Note: the PDK is modified. The flow below ran on ASAP7 with modified .lib files, in which the cells' delays, pin capacitances and power were randomly rescaled. The results are therefore not those of the original ASAP7. The other PDK files (.lef, .gds, wire RC) are unchanged.

--- src/rtl/rr_fifo_arbiter_pkg.sv ---
// rr_fifo_arbiter_pkg: FSM state encoding and clog2 helper shared by the arbiter files
package rr_fifo_arbiter_pkg;
  typedef enum logic [1:0] {
    IDLE = 2'd0,
    POP  = 2'd1,
    WAIT = 2'd2,
    PUSH = 2'd3
  } state_t;
  function automatic int clog2(input int n);
    int r;
    r = 0;
    while ((1 << r) < n) r++;
    return r;
  endfunction
endpackage

--- src/rtl/rr_fifo_arbiter_pick.sv ---
// rr_pick: combinational round-robin selector, first requester strictly after last wins
module rr_pick import rr_fifo_arbiter_pkg::*; #(
  parameter int N = 4
) (
  input  logic [N-1:0]          req,
  input  logic [clog2(N)-1:0]   last,
  output logic [clog2(N)-1:0]   idx,
  output logic                  any
);
  localparam int GW = clog2(N);
  logic [GW-1:0] j;
  // walk from lowest to highest priority so the closest requester after last is written last
  always_comb begin
    idx = '0;
    any = 1'b0;
    j = '0;
    for (int i = N; i >= 1; i--) begin
      j = GW'((int'(last) + i) % N);
      if (req[j]) begin
        idx = j;
        any = 1'b1;
      end
    end
  end
endmodule

--- src/rtl/rr_fifo_arbiter.sv ---
// rr_fifo_arbiter: round-robin mover from NSRC source FIFOs into one downstream FIFO.
// Optional RR_ARB_STATS_EN adds per-source saturating push counters on grant_cnt.
module rr_fifo_arbiter import rr_fifo_arbiter_pkg::*; #(
  parameter int BITNUMBER = 6,
  parameter int NSRC      = 4,
  parameter int WAIT_MAX  = 7
) (
  input  logic                      clk,
  input  logic                      reset,
  input  logic [NSRC-1:0]           src_empty,
  input  logic [NSRC-1:0]           src_valid,
  input  logic [NSRC*BITNUMBER-1:0] src_data,
  input  logic                      dst_pause,
  input  logic                      dst_full,
  output logic [NSRC-1:0]           src_pop,
  output logic                      dst_push,
  output logic [BITNUMBER-1:0]      dst_data,
  output logic [clog2(NSRC)-1:0]    grant,
  output logic                      busy,
  output logic                      timeout_err
`ifdef RR_ARB_STATS_EN
  ,output logic [NSRC*8-1:0]        grant_cnt
`endif
);
  localparam int GW = clog2(NSRC);
  localparam int CW = clog2(WAIT_MAX + 1);
  state_t state, state_n;
  logic [GW-1:0] grant_n, last_grant, last_grant_n, pick;
  logic any_req;
  logic [CW-1:0] wait_cnt, wait_cnt_n;
  logic [BITNUMBER-1:0] dst_data_n;
  logic [NSRC-1:0] src_pop_n;
  logic dst_push_n, timeout_n;
  rr_pick #(.N(NSRC)) u_pick (
    .req  (~src_empty),
    .last (last_grant),
    .idx  (pick),
    .any  (any_req)
  );
  assign busy = state != IDLE;
  always_comb begin
    state_n = state;
    grant_n = grant;
    last_grant_n = last_grant;
    wait_cnt_n = wait_cnt;
    dst_data_n = dst_data;
    src_pop_n = '0;
    dst_push_n = 1'b0;
    timeout_n = 1'b0;
    case (state)
      IDLE: if (!dst_pause && !dst_full && any_req) begin
        state_n = POP;
        grant_n = pick;
        src_pop_n = NSRC'(1) << pick;
      end
      POP: begin
        state_n = WAIT;
        wait_cnt_n = '0;
      end
      WAIT: if (src_valid[grant]) begin
        dst_data_n = src_data[int'(grant)*BITNUMBER +: BITNUMBER];
        state_n = PUSH;
      end else begin
        wait_cnt_n = wait_cnt + 1'b1;
        if (wait_cnt_n == CW'(WAIT_MAX)) begin
          timeout_n = 1'b1;
          last_grant_n = grant;
          state_n = IDLE;
        end
      end
      // a committed word waits only on full, never on pause
      PUSH: if (!dst_full) begin
        dst_push_n = 1'b1;
        last_grant_n = grant;
        state_n = IDLE;
      end
      default: state_n = IDLE;
    endcase
  end
  always_ff @(posedge clk) begin
    if (reset) begin
      state <= IDLE;
      grant <= '0;
      last_grant <= GW'(NSRC - 1);
      wait_cnt <= '0;
      dst_data <= '0;
      src_pop <= '0;
      dst_push <= 1'b0;
      timeout_err <= 1'b0;
    end else begin
      state <= state_n;
      grant <= grant_n;
      last_grant <= last_grant_n;
      wait_cnt <= wait_cnt_n;
      dst_data <= dst_data_n;
      src_pop <= src_pop_n;
      dst_push <= dst_push_n;
      timeout_err <= timeout_n;
    end
  end
`ifdef RR_ARB_STATS_EN
  always_ff @(posedge clk) begin
    if (reset) grant_cnt <= '0;
    else if (state == PUSH && !dst_full && grant_cnt[int'(grant)*8 +: 8] != 8'hff)
      grant_cnt[int'(grant)*8 +: 8] <= grant_cnt[int'(grant)*8 +: 8] + 8'd1;
  end
`endif
endmodule

--- config.mk ---
export PLATFORM = asap7
export DESIGN_NAME = rr_fifo_arbiter
export DESIGN_NICKNAME = d
export VERILOG_FILES = /design/src/rtl/rr_fifo_arbiter_pkg.sv /design/src/rtl/rr_fifo_arbiter_pick.sv /design/src/rtl/rr_fifo_arbiter.sv
export SDC_FILE = /design/constraint.sdc
export NUM_CORES = 1
export LEC_CHECK = 0
export BC_NLDM_LIB_FILES = /design/modified/asap7sc7p5t_AO_RVT_FF_nldm_211120.lib /design/modified/asap7sc7p5t_INVBUF_RVT_FF_nldm_220122.lib /design/modified/asap7sc7p5t_OA_RVT_FF_nldm_211120.lib /design/modified/asap7sc7p5t_SIMPLE_RVT_FF_nldm_211120.lib /design/modified/asap7sc7p5t_SEQ_RVT_FF_nldm_220123.lib
export BUFFER_PORTS_ARGS = -buffer_cell BUFx2_ASAP7_75t_R
export CORE_ASPECT_RATIO = 1.2
export CORE_MARGIN = 1
export CORE_UTILIZATION = 56
export CORNER = BC
export DETAILED_ROUTE_END_ITERATION = 7
export GPL_ROUTABILITY_DRIVEN = 0
export GPL_TIMING_DRIVEN = 0
export PLACE_DENSITY = 0.87
export SKIP_LAST_GASP = 1
export SLEW_MARGIN = 20
export SYNTH_ARGS = -nofsm -noshare
export SYNTH_HDL_FRONTEND = slang
export SYNTH_HIERARCHICAL = 1
export SYNTH_MINIMUM_KEEP_SIZE = 0
export SYNTH_SLANG_ARGS = --single-unit
--- constraint.sdc ---
# times in ps, capacitances in fF
create_clock -name clk -period 394 [get_ports clk]
set_input_delay 19.7 -clock clk [delete_from_list [all_inputs] [get_ports clk]]
set_output_delay 19.7 -clock clk [all_outputs]
set_load 10 [all_outputs]
--- asap7_excerpts/config.mk ---
# From asap7/config.mk (excerpt)
# The design's config.mk overrides what is set with ?=.
export DONT_USE_CELLS          = *x1p*_ASAP7* *xp*_ASAP7*
export DONT_USE_CELLS          += SDF* ICG*
export MIN_ROUTING_LAYER       ?= M2
export MIN_CLK_ROUTING_LAYER   ?= M4
export MAX_ROUTING_LAYER       ?= M7
--- asap7_excerpts/tech.lef ---
# From asap7/lef/asap7_tech_1x_201209.lef (excerpt)
LAYER M1
  TYPE ROUTING ;
  DIRECTION VERTICAL ;
  PITCH 0.036 ;
  WIDTH 0.018 ;
END M1
LAYER M2
  TYPE ROUTING ;
  DIRECTION HORIZONTAL ;
  WIDTH 0.018 ;
  PITCH 0.045 0.036 ;
END M2
LAYER M3
  TYPE ROUTING ;
  DIRECTION VERTICAL ;
  PITCH 0.036 ;
  WIDTH 0.018 ;
END M3
LAYER M4
  TYPE ROUTING ;
  DIRECTION HORIZONTAL ;
  PITCH 0.048 ;
  WIDTH 0.024 ;
END M4
LAYER M5
  TYPE ROUTING ;
  DIRECTION VERTICAL ;
  PITCH 0.048 ;
  WIDTH 0.024 ;
END M5
LAYER M6
  TYPE ROUTING ;
  DIRECTION HORIZONTAL ;
  PITCH 0.064 ;
  WIDTH 0.032 ;
END M6
LAYER M7
  TYPE ROUTING ;
  DIRECTION VERTICAL ;
  PITCH 0.064 ;
  WIDTH 0.032 ;
  TYPE ROUTING ;
  DIRECTION VERTICAL ;
END M7
# From asap7/lef/asap7sc7p5t_28_R_1x_220121a.lef (excerpt)
SITE asap7sc7p5t
  CLASS CORE ;
  SIZE 0.054 BY 0.270 ;
END asap7sc7p5t
--- asap7_excerpts/setRC.tcl ---
# From asap7/setRC.tcl (excerpt)
# Resistance in kohm and capacitance in fF, per um of wire. Final timing uses extracted values instead.
set_layer_rc -layer M2 -resistance 4.62311E-02 -capacitance 1.84542E-01
set_layer_rc -layer M3 -resistance 3.63251E-02 -capacitance 1.53955E-01
set_layer_rc -layer M4 -resistance 2.03083E-02 -capacitance 1.89434E-01
set_layer_rc -layer M5 -resistance 1.93005E-02 -capacitance 1.71593E-01
set_layer_rc -layer M6 -resistance 1.18619E-02 -capacitance 1.76146E-01
set_layer_rc -layer M7 -resistance 1.25311E-02 -capacitance 1.47030E-01
set_wire_rc -signal -resistance 3.23151E-02 -capacitance 1.73323E-01
set_wire_rc -clock -resistance 5.13971E-02 -capacitance 1.44549E-01
--- asap7_excerpts/modified/cells.lib ---
/* Modified .lib (not the original ASAP7 values) */
/* An excerpt, not the whole library; the values are the modified ones that the flow read. It holds,
   for a selection of cell families, the type with the most total area after synthesis of the first
   run. It also covers part of the worst setup path after layout of the first run. Some of that
   path's arcs have their delay table, with only the index points near the path's slews and loads.
   Further tables are examples, with their first few index points only. Units and nominal
   conditions, the same in each file, are given once. Other cells, attributes and tables are
   omitted. */
/* /design/modified/asap7sc7p5t_AO_RVT_FF_nldm_211120.lib (modified) */
library (asap7sc7p5t_AO_RVT_FF_nldm_211120) {
  delay_model : table_lookup;
  capacitive_load_unit (1,ff);
  leakage_power_unit : "1pW";
  time_unit : "1ps";
  voltage_unit : "1V";
  input_threshold_pct_fall : 50;
  input_threshold_pct_rise : 50;
  nom_voltage : 0.77;
  output_threshold_pct_fall : 50;
  output_threshold_pct_rise : 50;
  slew_lower_threshold_pct_fall : 10;
  slew_lower_threshold_pct_rise : 10;
  slew_upper_threshold_pct_fall : 90;
  slew_upper_threshold_pct_rise : 90;
  lu_table_template (delay_template_7x7_x1) {
    variable_1 : input_net_transition;
    variable_2 : total_output_net_capacitance;
  }
  cell (AO21x1_ASAP7_75t_R) {
    area : 0.08748;
    leakage_power () {
      value : 41.0076;
    }
    pin (Y) {
      direction : output;
      function : "(A1 * A2) + (B)";
      timing () {
        related_pin : "A1";
        timing_sense : positive_unate;
        timing_type : combinational;
        cell_rise (delay_template_7x7_x1) {
          index_1 ("5, 10");
          index_2 ("0.72, 1.44");
          values ( \
            "10.8288, 12.8265", \
            "11.5999, 13.6008" \
          );
        }
      }
    }
    pin (A1) {
      direction : input;
      capacitance : 0.79981;
    }
    pin (A2) {
      direction : input;
      capacitance : 0.818083;
    }
    pin (B) {
      direction : input;
      capacitance : 0.818457;
    }
  }
}
/* /design/modified/asap7sc7p5t_INVBUF_RVT_FF_nldm_220122.lib (modified) */
library (asap7sc7p5t_INVBUF_RVT_FF_nldm_211120) {
  lu_table_template (delay_template_7x7_x1) {
    variable_1 : input_net_transition;
    variable_2 : total_output_net_capacitance;
  }
  power_lut_template (power_template_7x7_x1) {
    variable_1 : input_transition_time;
    variable_2 : total_output_net_capacitance;
  }
  cell (BUFx2_ASAP7_75t_R) {
    area : 0.0729;
    pin (Y) {
      direction : output;
      function : "A";
      timing () {
        related_pin : "A";
        timing_sense : positive_unate;
        timing_type : combinational;
        cell_rise (delay_template_7x7_x1) {
          index_1 ("10, 20, 40");
          index_2 ("2.88, 5.76, 11.52");
          values ( \
            "16.5151, 20.5776, 28.2587", \
            "19.2062, 23.2585, 30.9384", \
            "22.9522, 27.0178, 34.771" \
          );
        }
        cell_fall (delay_template_7x7_x1) {
          index_1 ("10, 20, 40, 80");
          index_2 ("5.76, 11.52, 23.04");
          values ( \
            "20.821, 27.6915, 41.0304", \
            "23.9266, 30.7553, 44.0869", \
            "28.8896, 35.808, 49.1566", \
            "35.733, 42.8429, 56.1561" \
          );
        }
      }
    }
    pin (A) {
      direction : input;
      capacitance : 0.623205;
    }
  }
  cell (BUFx4f_ASAP7_75t_R) {
    area : 0.11664;
    pin (Y) {
      direction : output;
      function : "A";
      timing () {
        related_pin : "A";
        timing_sense : positive_unate;
        timing_type : combinational;
        cell_fall (delay_template_7x7_x1) {
          index_1 ("10, 20, 40");
          index_2 ("5.76, 11.52, 23.04");
          values ( \
            "16.5308, 20.2607, 27.1651", \
            "19.5173, 23.262, 30.126", \
            "24.1802, 28.0369, 35.0456" \
          );
        }
      }
    }
    pin (A) {
      direction : input;
      capacitance : 1.17715;
    }
  }
  cell (BUFx6f_ASAP7_75t_R) {
    area : 0.1458;
    leakage_power () {
      value : 143.512;
    }
    pin (Y) {
      direction : output;
      function : "A";
    }
    pin (A) {
      direction : input;
      capacitance : 1.43981;
    }
  }
  cell (INVx1_ASAP7_75t_R) {
    area : 0.04374;
    leakage_power () {
      value : 22.179;
    }
    pin (Y) {
      direction : output;
      function : "!A";
      timing () {
        related_pin : "A";
        timing_sense : negative_unate;
        timing_type : combinational;
        cell_rise (delay_template_7x7_x1) {
          index_1 ("10, 20, 40, 80");
          index_2 ("0.72, 1.44");
          values ( \
            "7.00985, 9.29875", \
            "9.20752, 12.2479", \
            "12.2776, 16.3094", \
            "16.502, 22.0376" \
          );
        }
      }
      internal_power () {
        related_pin : "A";
        rise_power (power_template_7x7_x1) {
          index_1 ("5, 10");
          index_2 ("0.72, 1.44, 2.88");
          values ( \
            "0.104596, 0.107725, 0.110291", \
            "0.100708, 0.102591, 0.104497" \
          );
        }
      }
    }
    pin (A) {
      direction : input;
      capacitance : 0.642693;
    }
  }
}
/* /design/modified/asap7sc7p5t_OA_RVT_FF_nldm_211120.lib (modified) */
library (asap7sc7p5t_OA_RVT_FF_nldm_211120) {
  lu_table_template (delay_template_7x7_x1) {
    variable_1 : input_net_transition;
    variable_2 : total_output_net_capacitance;
  }
  power_lut_template (power_template_7x7_x1) {
    variable_1 : input_transition_time;
    variable_2 : total_output_net_capacitance;
  }
  cell (OA211x2_ASAP7_75t_R) {
    area : 0.11664;
    leakage_power () {
      value : 57.1324;
    }
    pin (Y) {
      direction : output;
      function : "(A1 * B * C) + (A2 * B * C)";
      timing () {
        related_pin : "A1";
        timing_sense : positive_unate;
        timing_type : combinational;
        cell_rise (delay_template_7x7_x1) {
          index_1 ("5, 10, 20");
          index_2 ("1.44, 2.88, 5.76");
          values ( \
            "16.6487, 19.1294, 23.2265", \
            "17.8697, 20.268, 24.3849", \
            "20.2204, 22.677, 26.7783" \
          );
        }
      }
      internal_power () {
        related_pin : "C";
        when : "(!A1 * A2 * B)";
        rise_power (power_template_7x7_x1) {
          index_1 ("5, 10");
          index_2 ("1.44, 2.88, 5.76");
          values ( \
            "0.159635, 0.163808, 0.170231", \
            "0.158154, 0.162186, 0.168665" \
          );
        }
      }
    }
    pin (A1) {
      direction : input;
      capacitance : 0.508696;
    }
    pin (A2) {
      direction : input;
      capacitance : 0.536194;
    }
    pin (B) {
      direction : input;
      capacitance : 0.410796;
    }
    pin (C) {
      direction : input;
      capacitance : 0.420425;
    }
  }
}
/* /design/modified/asap7sc7p5t_SIMPLE_RVT_FF_nldm_211120.lib (modified) */
library (asap7sc7p5t_SIMPLE_RVT_FF_nldm_250407) {
  lu_table_template (delay_template_7x7) {
    variable_1 : input_net_transition;
    variable_2 : total_output_net_capacitance;
  }
  cell (AND4x1_ASAP7_75t_R) {
    area : 0.10206;
    cell_leakage_power : 36.5094;
    leakage_power () {
      value : 36.5094;
    }
    pin (Y) {
      direction : output;
      function : "(A * B * C * D)";
      timing () {
        related_pin : "A";
        timing_sense : positive_unate;
        timing_type : combinational;
        cell_rise (delay_template_7x7) {
          index_1 ("5, 10, 20");
          index_2 ("0.72, 1.44, 2.88");
          values ( \
            "14.8468, 17.0973, 20.8751", \
            "15.7497, 17.9992, 21.7676", \
            "17.7708, 20.0101, 23.7671" \
          );
        }
      }
    }
    pin (A) {
      direction : input;
      capacitance : 0.716773;
    }
    pin (B) {
      direction : input;
      capacitance : 0.669106;
    }
    pin (C) {
      direction : input;
      capacitance : 0.667201;
    }
    pin (D) {
      direction : input;
      capacitance : 0.686761;
    }
  }
  cell (NAND2x1_ASAP7_75t_R) {
    area : 0.08748;
    cell_leakage_power : 48.195;
    leakage_power () {
      value : 48.195;
    }
    pin (Y) {
      direction : output;
      function : "(!A) + (!B)";
      timing () {
        related_pin : "A";
        timing_sense : negative_unate;
        timing_type : combinational;
        cell_rise (delay_template_7x7) {
          index_1 ("5, 10");
          index_2 ("0.72, 1.44");
          values ( \
            "7.057, 8.87905", \
            "8.54852, 10.3815" \
          );
        }
      }
    }
    pin (A) {
      direction : input;
      capacitance : 1.39188;
    }
    pin (B) {
      direction : input;
      capacitance : 1.39391;
    }
  }
  cell (NOR2x1_ASAP7_75t_R) {
    area : 0.08748;
    cell_leakage_power : 20.6428;
    leakage_power () {
      value : 20.6428;
    }
    pin (Y) {
      direction : output;
      function : "(!A * !B)";
      timing () {
        related_pin : "A";
        timing_sense : negative_unate;
        timing_type : combinational;
        cell_rise (delay_template_7x7) {
          index_1 ("5, 10");
          index_2 ("0.72, 1.44, 2.88");
          values ( \
            "7.07036, 9.03887, 12.889", \
            "8.34035, 10.3717, 14.2411" \
          );
        }
      }
    }
    pin (A) {
      direction : input;
      capacitance : 1.30733;
    }
    pin (B) {
      direction : input;
      capacitance : 1.32503;
    }
  }
  cell (OR3x1_ASAP7_75t_R) {
    area : 0.08748;
    cell_leakage_power : 47.3244;
    leakage_power () {
      value : 47.3244;
    }
    pin (Y) {
      direction : output;
      function : "(A) + (B) + (C)";
      timing () {
        related_pin : "A";
        timing_sense : positive_unate;
        timing_type : combinational;
        cell_rise (delay_template_7x7) {
          index_1 ("5, 10, 20");
          index_2 ("0.72, 1.44");
          values ( \
            "10.2851, 12.4281", \
            "11.734, 13.8797", \
            "13.713, 15.8896" \
          );
        }
      }
    }
    pin (A) {
      direction : input;
      capacitance : 0.660232;
    }
    pin (B) {
      direction : input;
      capacitance : 0.619319;
    }
    pin (C) {
      direction : input;
      capacitance : 0.652731;
    }
  }
}
/* /design/modified/asap7sc7p5t_SEQ_RVT_FF_nldm_220123.lib (modified) */
library (asap7sc7p5t_SEQ_RVT_FF_nldm_220123) {
  lu_table_template (delay_template_7x7) {
    variable_1 : input_net_transition;
    variable_2 : total_output_net_capacitance;
  }
  power_lut_template (passive_power_template_7x1) {
    variable_1 : input_transition_time;
  }
  cell (DFFHQNx1_ASAP7_75t_R) {
    area : 0.2916;
    leakage_power () {
      value : 78.363;
    }
    pin (QN) {
      direction : output;
      function : "IQN";
      timing () {
        related_pin : "CLK";
        timing_sense : non_unate;
        timing_type : rising_edge;
        cell_fall (delay_template_7x7) {
          index_1 ("20, 40, 80");
          index_2 ("2.88, 5.76");
          values ( \
            "36.1859, 43.1868", \
            "39.2826, 46.2833", \
            "43.3674, 50.3744" \
          );
        }
      }
    }
    pin (CLK) {
      direction : input;
      capacitance : 0.605532;
      internal_power () {
        when : "(!D * !QN)";
        fall_power (passive_power_template_7x1) {
          index_1 ("5, 10");
          values ( \
            "0.554753, 0.550275" \
          );
        }
      }
    }
    pin (D) {
      direction : input;
      capacitance : 0.720766;
    }
    ff (IQN,IQNN) {
      clocked_on : "CLK";
      next_state : "!D";
    }
  }
}
(results with the modified .lib)
Word level (Yosys, flattened, before mapping)
Cells that the tools add are included.
{ "classes": {"add_sub_neg": 5, "multipliers": 1, "div": 0, "n_lt_le_gt_ge": 5, "n_eq_ne": 9, "shifts": 2, "n_mux": 31, "bitwise_logic": 5, "n_reduce_logical": 16} }
{ "ops": {"columns": ["op", "count"], "rows": [
  ["$shiftx 24x6->6", 1],
  ["$mux 2", 11],
  ["$lt 2x3->1 const B", 5],
  ["$mux 1", 11],
  ["$bmux 1 s2", 5],
  ["$ne 2x2->1 const B", 4],
  ["$pmux 2 s4", 1],
  ["$pmux 3 s2", 1],
  ["$reduce_and 2->1", 3],
  ["$reduce_bool 2->1", 3],
  ["$reduce_or 3->1", 2],
  ["$add 2x1->2 const B", 2],
  ["$add 2x2->2 const B", 2],
  ["$eq 2x2->1 const B", 2],
  ["$mul 2x2->4 const B", 1],
  ["$not 1->1", 4],
  ["$not 4->4", 1],
  ["$pmux 2 s2", 1],
  ["$reduce_and 4->1", 1],
  ["$shl 1x2->4 const A", 1],
  ["$add 3x1->3 const B", 1],
  ["$eq 3x3->1 const B", 1],
  ["$mux 3", 1],
  ["$ne 3x3->1 const B", 1],
  ["other kinds (6)", 8]
]} }
{ "word_totals": {"register_bits": 21, "latchBits": 0, "mem_bits_rw": 0, "rom_bits": 0, "output_inout_bits": 15, "mem_count": 0} }

Longest topological paths before layout
Gate-level depths: netlist of the first run.
{ "logic_depth": {"depth_word": 10, "ltp_mapped": 9, "mapped_depth_nobuf": 9} }

By module
The synthesis of the first run kept the hierarchy.
{ "by_module_without_submodules": {"columns": ["mod", "instances", "cells_per_inst", "area_each_um2", "seq_area_each_um2"], "rows": [
  ["rr_fifo_arbiter", 1, 169, 18.750, 6.124],
  ["rr_pick", 1, 16, 1.341, 0.000]
]} }

Worst setup path after synthesis of the first run
OpenSTA, ideal clock, no wires.
{ "synth_timing": {"path_kind": "register to register", "startpoint": "register last_grant[1]", "endpoint": "register src_pop[2]", "setup_ps": 11.8, "arrival_time_ps": 163.0, "required_ps": 382.2, "setup_slack_ps": 219.3, "stages_incl_launch_ff": 10, "n_path_buf": 0, "period_less_slack_ps": 174.7, "cell_sequence": "DFFHQNx1 > INVx1 > INVx2 > OR3x1 > OA211x2 > AOI21x1 > INVx1 > OR3x1 > OR2x2 > INVx2"} }
{ "synth_between": {"elab_cells_between_ends": 24, "cone_classes": "add/sub (4); shift (1); mux (16); bitwise (1); reduce/logical (2)"} }
{ "synth_lines": {"columns": ["element", "line", "rtl"], "rows": [
  ["start: declaration", "rr_fifo_arbiter.sv:28", "logic [GW-1:0] grant_n, last_grant, last_grant_n, pick;"],
  ["start signal: assignment", "rr_fifo_arbiter.sv:84", "last_grant <= GW'(NSRC - 1);"],
  ["start signal: assignment", "rr_fifo_arbiter.sv:93", "last_grant <= last_grant_n;"],
  ["$add 2x1->2", "rr_fifo_arbiter_pick.sv:18", "j = GW'((int'(last) + i) % N);"],
  ["$bmux 1 s2", "rr_fifo_arbiter_pick.sv:19", "if (req[j]) begin"],
  ["$mux 1 (not written as such)", "rr_fifo_arbiter_pick.sv:19", null],
  ["$mux 2 (3 in a row)", "rr_fifo_arbiter_pick.sv:19", null],
  ["$mux 2 (*)", "rr_fifo_arbiter_pick.sv:19", null],
  ["named net pick[1]", "rr_fifo_arbiter.sv:28", null],
  ["$shl 1x2->4 (*)", "rr_fifo_arbiter.sv:54", "src_pop_n = NSRC'(1) << pick;"],
  ["end signal: assignment", "rr_fifo_arbiter.sv:96", "src_pop <= src_pop_n;"],
  ["end: declaration", "rr_fifo_arbiter.sv:15", "output logic [NSRC-1:0] src_pop,"]
]} }
Mark *: on every way through the listed nets, which the timed path passes. The rest lies on a longest branch. The select of a mux whose other input is x is not followed.
A chain may end at the register's enable or synchronous reset.

Worst setup path in the final report of the first run
{ "layout_timing": {"startpoint": "register grant[1]", "endpoint": "output grant[1]"} }
{ "layout_lines": {"columns": ["element", "line", "rtl"], "rows": [
  ["start: declaration", "rr_fifo_arbiter.sv:18", "output logic [clog2(NSRC)-1:0] grant,"],
  ["start signal: assignment", "rr_fifo_arbiter.sv:92", "grant <= grant_n;"]
]} }
No word-level cell between the ends.

Cells and area after synthesis of the first run, for the excerpt's cell types
{ "synth_cell_usage": {"columns": ["cell_type", "count", "area_um2"], "rows": [
  ["DFFHQNx1", 21, 6.124],
  ["OA211x2", 25, 2.916],
  ["INVx1", 50, 2.187],
  ["NAND2x1", 17, 1.487],
  ["BUFx6f", 5, 0.729],
  ["AO21x1", 8, 0.700],
  ["OR3x1", 8, 0.700],
  ["AND4x1", 4, 0.408],
  ["NOR2x1", 4, 0.350],
  ["BUFx2", 4, 0.292],
  ["BUFx4f", 1, 0.117],
  ["other types (16)", 38, 4.082],
  ["all cells", 185, 20.091]
]} }

Worst setup path after layout of the first run, arc by arc
Loads are pin plus wire capacitance. Wire resistance can move a delay away from a plain table lookup.
{ "layout_launch": {"path_kind": "register to output", "launch_clk_at_ps": 35.4} }
{ "layout_path_arcs": {"columns": ["cell_type", "pins", "edge_in_out", "wire_delay_in_ps", "input_slew_ps", "fanout", "output_load_fF", "arc_delay_ps"], "rows": [
  ["DFFHQNx1", "CLK -> QN", "rise -> fall", 0.0, 28.8, 4, 4.87, 42.2],
  ["BUFx4f", "A -> Y", "fall -> fall", 0.3, 28.5, 10, 12.36, 25.2],
  ["BUFx2", "A -> Y", "fall -> fall", 1.0, 20.3, 10, 8.50, 26.9],
  ["INVx1", "A -> Y", "fall -> rise", 0.6, 25.3, 1, 0.63, 9.6],
  ["BUFx2", "A -> Y", "rise -> rise", 0.0, 11.0, 1, 10.16, 26.1]
]} }
{ "layout_path_end": {"arrival_time_ps": 168.3, "required_ps": 374.3, "setup_slack_ps": 206.0} }

(results with the modified .lib)
==> results of run 1 <==
==> through the flow <==
| step | setup slack, ps | area [µm²] | util [%] | hold slack, ps |
|---|---|---|---|---|
| 2_1_floorplan | 219.3 | 20.09 | - | 26.77 |
| 3_3_place_gp | 211.1 | 25.06 | 71.63 | 39.94 |
| 3_5_place_dp | 211.0 | 25.06 | 71.63 | 40.11 |
| 4_1_cts | 206.5 | 25.35 | 72.46 | 1.583 |
| 5_1_grt | 201.9 | 25.35 | 72.46 | 2.043 |
| 6_report | 206.0 | 25.35 | 72.46 | 1.926 |
==> per-layer routing <==
| metal | wire length [µm] | part of all wire (%) | vias up |
|---|---|---|---|
| M3 | 186 | 49 | 92 |
| M5 | 14 | 3.7 | 0 |
| M4 | 49 | 13 | 16 |
| M7 | 0 | 0 | - |
| M6 | 0 | 0 | 0 |
| M1 | - | - | 709 |
| M2 | 129 | 34 | 817 |
==> synth_stat cells, drive strengths merged <==
cell	n	area, µm²
OA21	4	0.4082
OR2	2	0.1750
NOR2	4	0.3499
AND2	1	0.08748
AO221	1	0.1458
AND3	4	0.3499
INV	54	2.508
AO21	8	0.6998
AND4	4	0.4082
NOR3	1	0.1604
OA211	25	2.916
OR4	5	0.5249
DFFHQN	21	6.124
NAND2	18	1.633
OR3	8	0.6998
OAI21	8	0.9331
AO32	2	0.2333
AOI21	3	0.3499
NAND3	1	0.1604
BUF	11	1.225
==> registers in the layout, indices dropped and copies added, names as in the netlist <==
register     cells
dst_data         6
src_pop          4
wait_cnt         3
grant            2
last_grant       2
state            2
dst_push         1
timeout_err      1
==> cell type report <==
cell class              count  share of cell area (%)
inverters                  54                   9.891
plain buffers              11                   4.830
well taps                  48                   5.520
flip-flops and latches     21                   24.15
clock buffers               4                   1.150
repair buffers             49                   14.09
multi-input cells          99                   40.37
==> worst max-delay path: stages (launching register included) <==
cell and delay (ps):
DFFHQNx1 42, BUFx4f 25, BUFx2 27, INVx1 10, BUFx2 26
==> power by group through the flow <==
| stage | Clock [mW] | Sequential (mW) | Combinational [mW] |
|---|---|---|---|
| 6_report | 0.0384 | 0.0882 | 0.189 |
| 5_1_grt | 0.0404 | 0.0889 | 0.196 |
| 4_1_cts | 0.0385 | 0.0881 | 0.190 |
| 3_5_place_dp | 0 | 0.0908 | 0.190 |
| 3_3_place_gp | 0 | 0.0906 | 0.189 |
| 2_1_floorplan | 0 | 0.0902 | 0.162 |
==> cells by family after synthesis <==
group           synth area share (%)
compound gates                 28.30
simple gates                   22.64
buf+inv                        18.58
flops                          30.48
==> path summary, 6_finish.rpt <==
path	startpoint	to	slack [ps]	depth (start not counted)
setup / recovery	grant[1]$_SDFFE_PP0P_	grant[1]	206	4
hold / removal	reset	state[1]$_SDFFE_PP0P_	2	2
setup reg to reg	last_grant[1]$_SDFFE_PP1P_	src_pop[2]$_SDFF_PP0_	216	9
hold reg to reg	wait_cnt[0]$_SDFFE_PP0P_	timeout_err$_SDFF_PP0_	42	1
==> qor.yml, run 1 <==
critical_path:
  cp_max_fo: 10
  required_ps: 374
  critPathArrivalTime_ps: 168
  worst_setup_path_end_kind: "output pin"
  start_kind: "flop"
  criticalPathCategory: "reg2out"
synth:
  synthCells: 185
  synth_fp_nets: 221
  synth.distinct_cells: 27
  syn_avg_cell_area_um2: 0.1086
  ys_warn_count: 33
  syn-cell-area_um2: 20.09
  yosysSeqAreaShare_pct: 30.48
  ys_ff_latch: 21
global_route:
  overflow: 0
  grt_max_degree: 12
  grt-busiest-layer: "M3"
  grt_pass1_vias: 1511
  gr-usage-all-layers_pct: 7.161
  m4_usage_pct: 4.554
  grt_use_m2_pct: 12.97
  grt_pass1_wl_um: 620
  grt_util_m3_pct: 14.58
sta:
  min_period_ps: 188.0
  clock.fmax_ghz: 5.319
  timing.final.crit_share_pct: 47.71
  drv_slew: 0
  finalSetupViolCount: 0
  finalSetupTns_ps: 0
  hold_viol_final: 0
  fin_worst_skew_ps: 3.217
  worst_slew_pin_slew_ps: 45.05
  rsz0062_at_grt: "no"
  relSlewSlack_pct: 85.92
min_path:
  min_path_type: "in2reg"
power_and_ir_drop:
  switching_power_uw: 159.9
  total_power_uw: 316.1
  comb_power_share_pct: 59.9
  vdd_ir_drop_max_mv: 5.476
  leakage_nw: 9.042
  netSwitchingFraction_pct: 50.58
  internal_power_uw: 156.2
  p_clk_share_pct: 12.2
  seqPwrFrac_pct: 27.9
  power_density_mw_per_mm2: 12470
cells_and_area:
  final_common_cell: "BUFx2"
  fillers: 201
  final_cell_mix: "BUFx2, INVx1, OA211x2"
  multi_input_area_um2: 10.24
  syn2layout_area_growth_pct: 26.20
  regArea_um2: 6.124
  drive_above_1_share_pct: 42.86
  nets: 275
  fin_cells: 286
  num_antenna_cells: 0
die:
  start_util_pct: 57.42
  fp.dieArea_um2: 63.92
  die_x_um: 7.467
  core_um2: 34.99
  dieHeight_um: 8.560
  io_pins: 51
  rows: 24
clock_network:
  htree_levels: 1
  cts_setup_buffers: 0
  clk_pin_slew_worst_paths_ps: 29
  cts_tree: "built"
  cts_hold_buffers: 0
  insertion_delay_ps: 36
  cts-resized-gates: 0
  clock_path_buffers: 2
  clock-sinks: 21
  numCtsBuffers: 3
  root_buffer: "BUFx2"
routing:
  ant_nets: 0
  vias: 1634
  route.detailed.wl_per_inst_um: 1.329
  drtIter0Drc: 60
  postRouteWirelength_um: 380
  drc: 0
  drt_first_pass_iters: 2
  routed_via_density: 5.713
placement:
  dpl.hpwl_um: 318.2
  io_buffers: 49
  dp_cells: 282
run:
  drv_cap: 0
run_status:
  status: "completed"
Note: power is estimated with default switching activity, not from simulation.
==> run 2, diff against run 1 <==
--- a/config.mk
+++ b/config.mk
@@ -9,12 +9,12 @@
 export BUFFER_PORTS_ARGS = -buffer_cell BUFx2_ASAP7_75t_R
 export CORE_ASPECT_RATIO = 1.2
 export CORE_MARGIN = 1
-export CORE_UTILIZATION = 56
+export CORE_UTILIZATION = 47
 export CORNER = BC
 export DETAILED_ROUTE_END_ITERATION = 7
 export GPL_ROUTABILITY_DRIVEN = 0
 export GPL_TIMING_DRIVEN = 0
-export PLACE_DENSITY = 0.87
+export PLACE_DENSITY = 0.78
 export SKIP_LAST_GASP = 1
 export SLEW_MARGIN = 20
 export SYNTH_ARGS = -nofsm -noshare
==> constraint.sdc (replaced) <==
# times in ps, capacitances in fF
create_clock -name clk -period 170 [get_ports clk]
set_input_delay 8.5 -clock clk [delete_from_list [all_inputs] [get_ports clk]]
set_output_delay 8.5 -clock clk [all_outputs]
set_load 10 [all_outputs]
(results with the modified .lib)
==> qor.yml, run 2 (synthesis results as in run 1) <==
routing:
  routed_via_density: 5.574
  wl_m2_um: 140
  wl_m3_um: 169
  postRouteWirelength_um: 383
  vias: 1661
  ant_nets: 0
  drt_first_pass_iters: 3
  drc: 0
  wl_m4_um: 56
  route.detailed.wl_per_inst_um: 1.285
  drtIter0Drc: 28
clock_network:
  clock-sinks: 21
  insertion_delay_ps: 35
  clk_pin_slew_worst_paths_ps: 29
  htree_levels: 1
  root_buffer: "BUFx2"
  clock_path_buffers: 2
  numCtsBuffers: 3
  cts_tree: "built"
power_and_ir_drop:
  total_power_uw: 747.7
  power_density_mw_per_mm2: 28490
  comb_power_share_pct: 60.9
  netSwitchingFraction_pct: 50.10
  seqPwrFrac_pct: 27.2
  switching_power_uw: 374.6
  p_clk_share_pct: 12.0
  internal_power_uw: 373.1
  leakage_nw: 9.695
  vdd_ir_drop_max_mv: 6.355
cells_and_area:
  final_cell_mix: "BUFx2, INVx1, OA211x2"
  syn2layout_area_growth_pct: 30.63
  drive_above_1_share_pct: 45.53
  final_common_cell: "BUFx2"
  reg.largest.list: "dst_data x6, src_pop x4, wait_cnt x3"
  largest_register_ffs: 6
  top_register: "dst_data"
  nets: 283
  num_antenna_cells: 0
global_route:
  overflow: 0
  grt_max_degree: 12
  grt_pass1_wl_um: 638
  gr-usage-all-layers_pct: 6.720
  grt_pass1_vias: 1581
min_path:
  min_path_type: "in2reg"
sta:
  timing.final.crit_share_pct: 98.62
  rsz0062_at_grt: "yes"
  drv_slew: 0
  hold_viol_final: 0
  clock.fmax_ghz: 5.965
  worst_slew_pin_slew_ps: 44.31
  finalSetupTns_ps: 0
  finalSetupViolCount: 0
  fin_worst_skew_ps: 2.656
  min_period_ps: 167.7
  layout_setup_ws_ps: 2.342
  relSlewSlack_pct: 86.15
  whs_ps: 2.029
placement:
  io_buffers: 49
  dp_slack_ps: -5.022
  dpl.hpwl_um: 308.2
critical_path:
  worstPathCellList: "INVx2 -> INVx2 -> OR3x1 -> OA211x2 -> AOI21x1 -> INVx1 -> OR3x1 -> OR2x2 -> INVx2"
  cp_max_fo: 4
  criticalPathCategory: "reg2reg"
  start_kind: "flop"
  cp_common_cell: "INVx2"
  required_ps: 202
  worst_setup_path_end_kind: "flop"
  max_stage_delay_ps: 33
  critPathArrivalTime_ps: 200
  critPathSlowestCell: "DFFHQNx1"
run_status:
  status: "completed"
die:
  die_x_um: 7.968
  io_pins: 51
  fp.dieArea_um2: 73.00
  core_um2: 41.70
  start_util_pct: 48.18
  dieHeight_um: 9.162
  rows: 26
run:
  drv_cap: 0
## run 2: final timing paths
check,from,cells after the start,to,slack [ps]
worst max-delay path,last_grant[1]$_SDFFE_PP1P_,9,src_pop[2]$_SDFF_PP0_,2
worst min register to register,wait_cnt[0]$_SDFFE_PP0P_,1,timeout_err$_SDFF_PP0_,40
worst min-delay path,dst_full,4,dst_push$_SDFF_PP0_,2
worst max register to register,last_grant[1]$_SDFFE_PP1P_,9,src_pop[2]$_SDFF_PP0_,2
## run 2: layer usage
layer | up-vias | share of wire, % | track usage, %
M7 | - | 0 | 0
M6 | 0 | 0 | 0
M5 | 0 | 4.4 | 2.816
M4 | 16 | 15 | 4.480
M3 | 101 | 44 | 12.10
M2 | 819 | 37 | 13.92
M1 | 725 | - | -
## run 2: repair_timing
item	in CTS	in global routing
setup buffers	3	3
gates resized for setup	2	0
setup endpoints to repair	7	6
endpoints found under the hold margin	4	0
pin swaps	0	1
hold buffers	2	0
## run 2: power by group through the flow
stage          Sequential (mW)  Combinational [mW]  Clock, mW
3_5_place_dp             0.211               0.440          0
4_1_cts                  0.203               0.450     0.0905
5_1_grt                  0.205               0.472     0.0959
2_1_floorplan            0.209               0.375          0
3_3_place_gp             0.210               0.439          0
6_report                 0.203               0.455     0.0895
## run 2: layout make-up
class / instances / area [µm²]
Timing Repair Buffer: 57 / 4.301
Tap cell: 52 / 1.516
Inverter: 54 / 2.522
Clock buffer: 4 / 0.2916
Multi-Input combinational cell: 99 / 10.24
Sequential cell: 21 / 6.138
Fill cell: 244 / 15.45
Buffer: 11 / 1.239
## run 2: stage by stage
step	cells	util, %	cell area, µm²
3_3_place_gp	286	60.42	25.19
2_1_floorplan	185	-	20.11
3_5_place_dp	286	60.42	25.19
5_1_grt	298	62.94	26.24
6_report	298	62.94	26.24
4_1_cts	295	62.31	25.98
## run 2: critical path, delay by kind of cell, from the launching register on
family          cells  cell delay, ps
simple gates        3              63
compound gates      2              36
flops               1              33
buf+inv             4              32
==> run 3, diff against run 2 <==
--- a/config.mk
+++ b/config.mk
@@ -15,6 +15,7 @@
 export GPL_ROUTABILITY_DRIVEN = 0
 export GPL_TIMING_DRIVEN = 0
 export PLACE_DENSITY = 0.78
+export SETUP_SLACK_MARGIN = 40.0
 export SKIP_LAST_GASP = 1
 export SLEW_MARGIN = 20
 export SYNTH_ARGS = -nofsm -noshare
(results with the modified .lib)
==> qor.yml, run 3 (synthesis results as in run 1) <==
critical_path:
  start_kind: "flop"
  worst_setup_path_end_kind: "flop"
  criticalPathCategory: "reg2reg"
  max_stage_delay_ps: 40
  path_buf_inv: 2
  cp_top_family: "compound AO/OA/AOI/OAI gates"
  cp.depth: 7
  cp_common_cell: "OA211x2"
  cp_max_fo: 5
  critPathSlowestCell: "DFFHQNx2"
  required_ps: 200
  critPathArrivalTime_ps: 192
  r2r_cells: 7
  worstPathCellList: "BUFx3 -> NAND2x1 -> OA211x2 -> OA211x2 -> BUFx6f -> AOI21x1 -> AO221x1"
routing:
  route.detailed.wl_per_inst_um: 1.328
  ant_nets: 0
  vias: 1734
  postRouteWirelength_um: 413
  drt_first_pass_iters: 2
  drc: 0
  drtIter0Drc: 27
  routed_via_density: 5.576
sta:
  relSlewSlack_pct: 88.40
  fin_worst_skew_ps: 3.019
  drv_slew: 0
  rsz0062_at_grt: "yes"
  clock.fmax_ghz: 6.158
  timing.final.crit_share_pct: 95.52
  min_period_ps: 162.4
  worst_slew_pin_slew_ps: 37.12
  hold_viol_final: 0
  finalSetupViolCount: 0
global_route:
  gr-usage-all-layers_pct: 7.176
  grt_pass1_vias: 1716
  overflow: 0
  grt_max_degree: 12
  grt_pass1_wl_um: 678
min_path:
  min_path_type: "in2reg"
  holdPathStages: 3
placement:
  io_buffers: 49
  dpl.hpwl_um: 313.9
  dpl-instance-area_um2: 25.38
  dp_cells: 286
cells_and_area:
  largest_register_ffs: 6
  final_common_cell: "BUFx2"
  fin_area_um2: 28.24
  syn2layout_area_growth_pct: 40.57
  final_cell_mix: "BUFx2, INVx1, OA211x2"
  nets: 296
  fin_cells: 311
  reg.largest.list: "dst_data x6, src_pop x4, wait_cnt x3"
  top_register: "dst_data"
  num_antenna_cells: 0
  drive_above_1_share_pct: 50.19
power_and_ir_drop:
  leakage_nw: 11.11
  power_density_mw_per_mm2: 28840
  vdd_ir_drop_max_mv: 6.290
clock_network:
  htree_levels: 1
  clk_pin_slew_worst_paths_ps: 29
  cts_tree: "built"
  clock-sinks: 21
  root_buffer: "BUFx2"
  clock_path_buffers: 2
  numCtsBuffers: 3
  insertion_delay_ps: 36
die:
  rows: 26
  dieHeight_um: 9.162
  fp.dieArea_um2: 73.00
  core_um2: 41.70
  start_util_pct: 48.18
  io_pins: 51
  die_x_um: 7.968
run:
  drv_cap: 0
run_status:
  status: "completed"
## run 3: cell count changes in the layout (fill, tap and decap cells not counted), moves of 2 or more
| cell | delta |
|---|---|
| INVx2 | +2 |
| BUFx2 | -3 |
| INVx1 | -3 |
| BUFx3 | +10 |
| BUFx12f | +2 |
| BUFx6f | +4 |
## run 3: timing repair
item,CTS,global route
resized for setup,7,12
cloned,1,0
setup endpoints to repair,23,23
hold buffers,2,0
hold endpoints to repair,4,0
pin swaps,13,9
setup buffers,14,4
## run 3: cell type report
type	instances	area, µm²
Multi-Input combinational cell	99	10.38
Tap cell	52	1.516
Clock buffer	4	0.2916
Buffer	11	1.458
Fill cell	228	13.46
Sequential cell	21	6.138
Timing Repair Buffer	70	5.847
Inverter	54	2.610
## run 3: worst min-delay path: stages
cell and delay [ps]:
BUFx2 10, BUFx2 21, AOI21x1 8
## run 3: worst paths after layout
check / from / to / slack [ps]
worst max register to register: grant[1]$_SDFFE_PP0P_ / wait_cnt[1]$_SDFFE_PP0P_ / 8
worst min register to register: wait_cnt[0]$_SDFFE_PP0P_ / timeout_err$_SDFF_PP0_ / 41
worst max-delay path: grant[1]$_SDFFE_PP0P_ / wait_cnt[1]$_SDFFE_PP0P_ / 8
worst min-delay path: reset / state[1]$_SDFFE_PP0P_ / 2
## run 3: metrics by stage
step | worst slack [ps] | setup TNS, ps | hold slack [ps] | utilization (%) | power [mW]
2_1_floorplan | 2.009 | 0 | 15.57 | - | 0.5925
3_3_place_gp | -2.853 | -2.853 | 29.66 | 60.87 | 0.6579
3_5_place_dp | -4.522 | -4.522 | 29.86 | 60.87 | 0.6604
4_1_cts | 6.787 | 0 | 0.8692 | 65.59 | 0.7892
5_1_grt | 4.044 | 0 | 1.585 | 67.73 | 0.8403
6_report | 7.608 | 0 | 2.343 | 67.73 | 0.8146
## run 3: metal layers
layer  track usage [%]  wire, µm  vias to the layer above  part of all wire, %
M6                   0         0                        0                    0
M5               2.759        11                        0                  2.7
M3               14.14       200                      105                   48
M7                   0         0                        -                    0
M2               13.67       144                      863                   35
M4               4.659        56                       16                   14
M1                   -         -                      750                    -
## run 3: where the power goes
part	leakage (nW)	switching [mW]	internal, mW
clock network	0.0957	0.0636	0.0256
registers	1.77	0.0178	0.186
logic	9.24	0.315	0.206
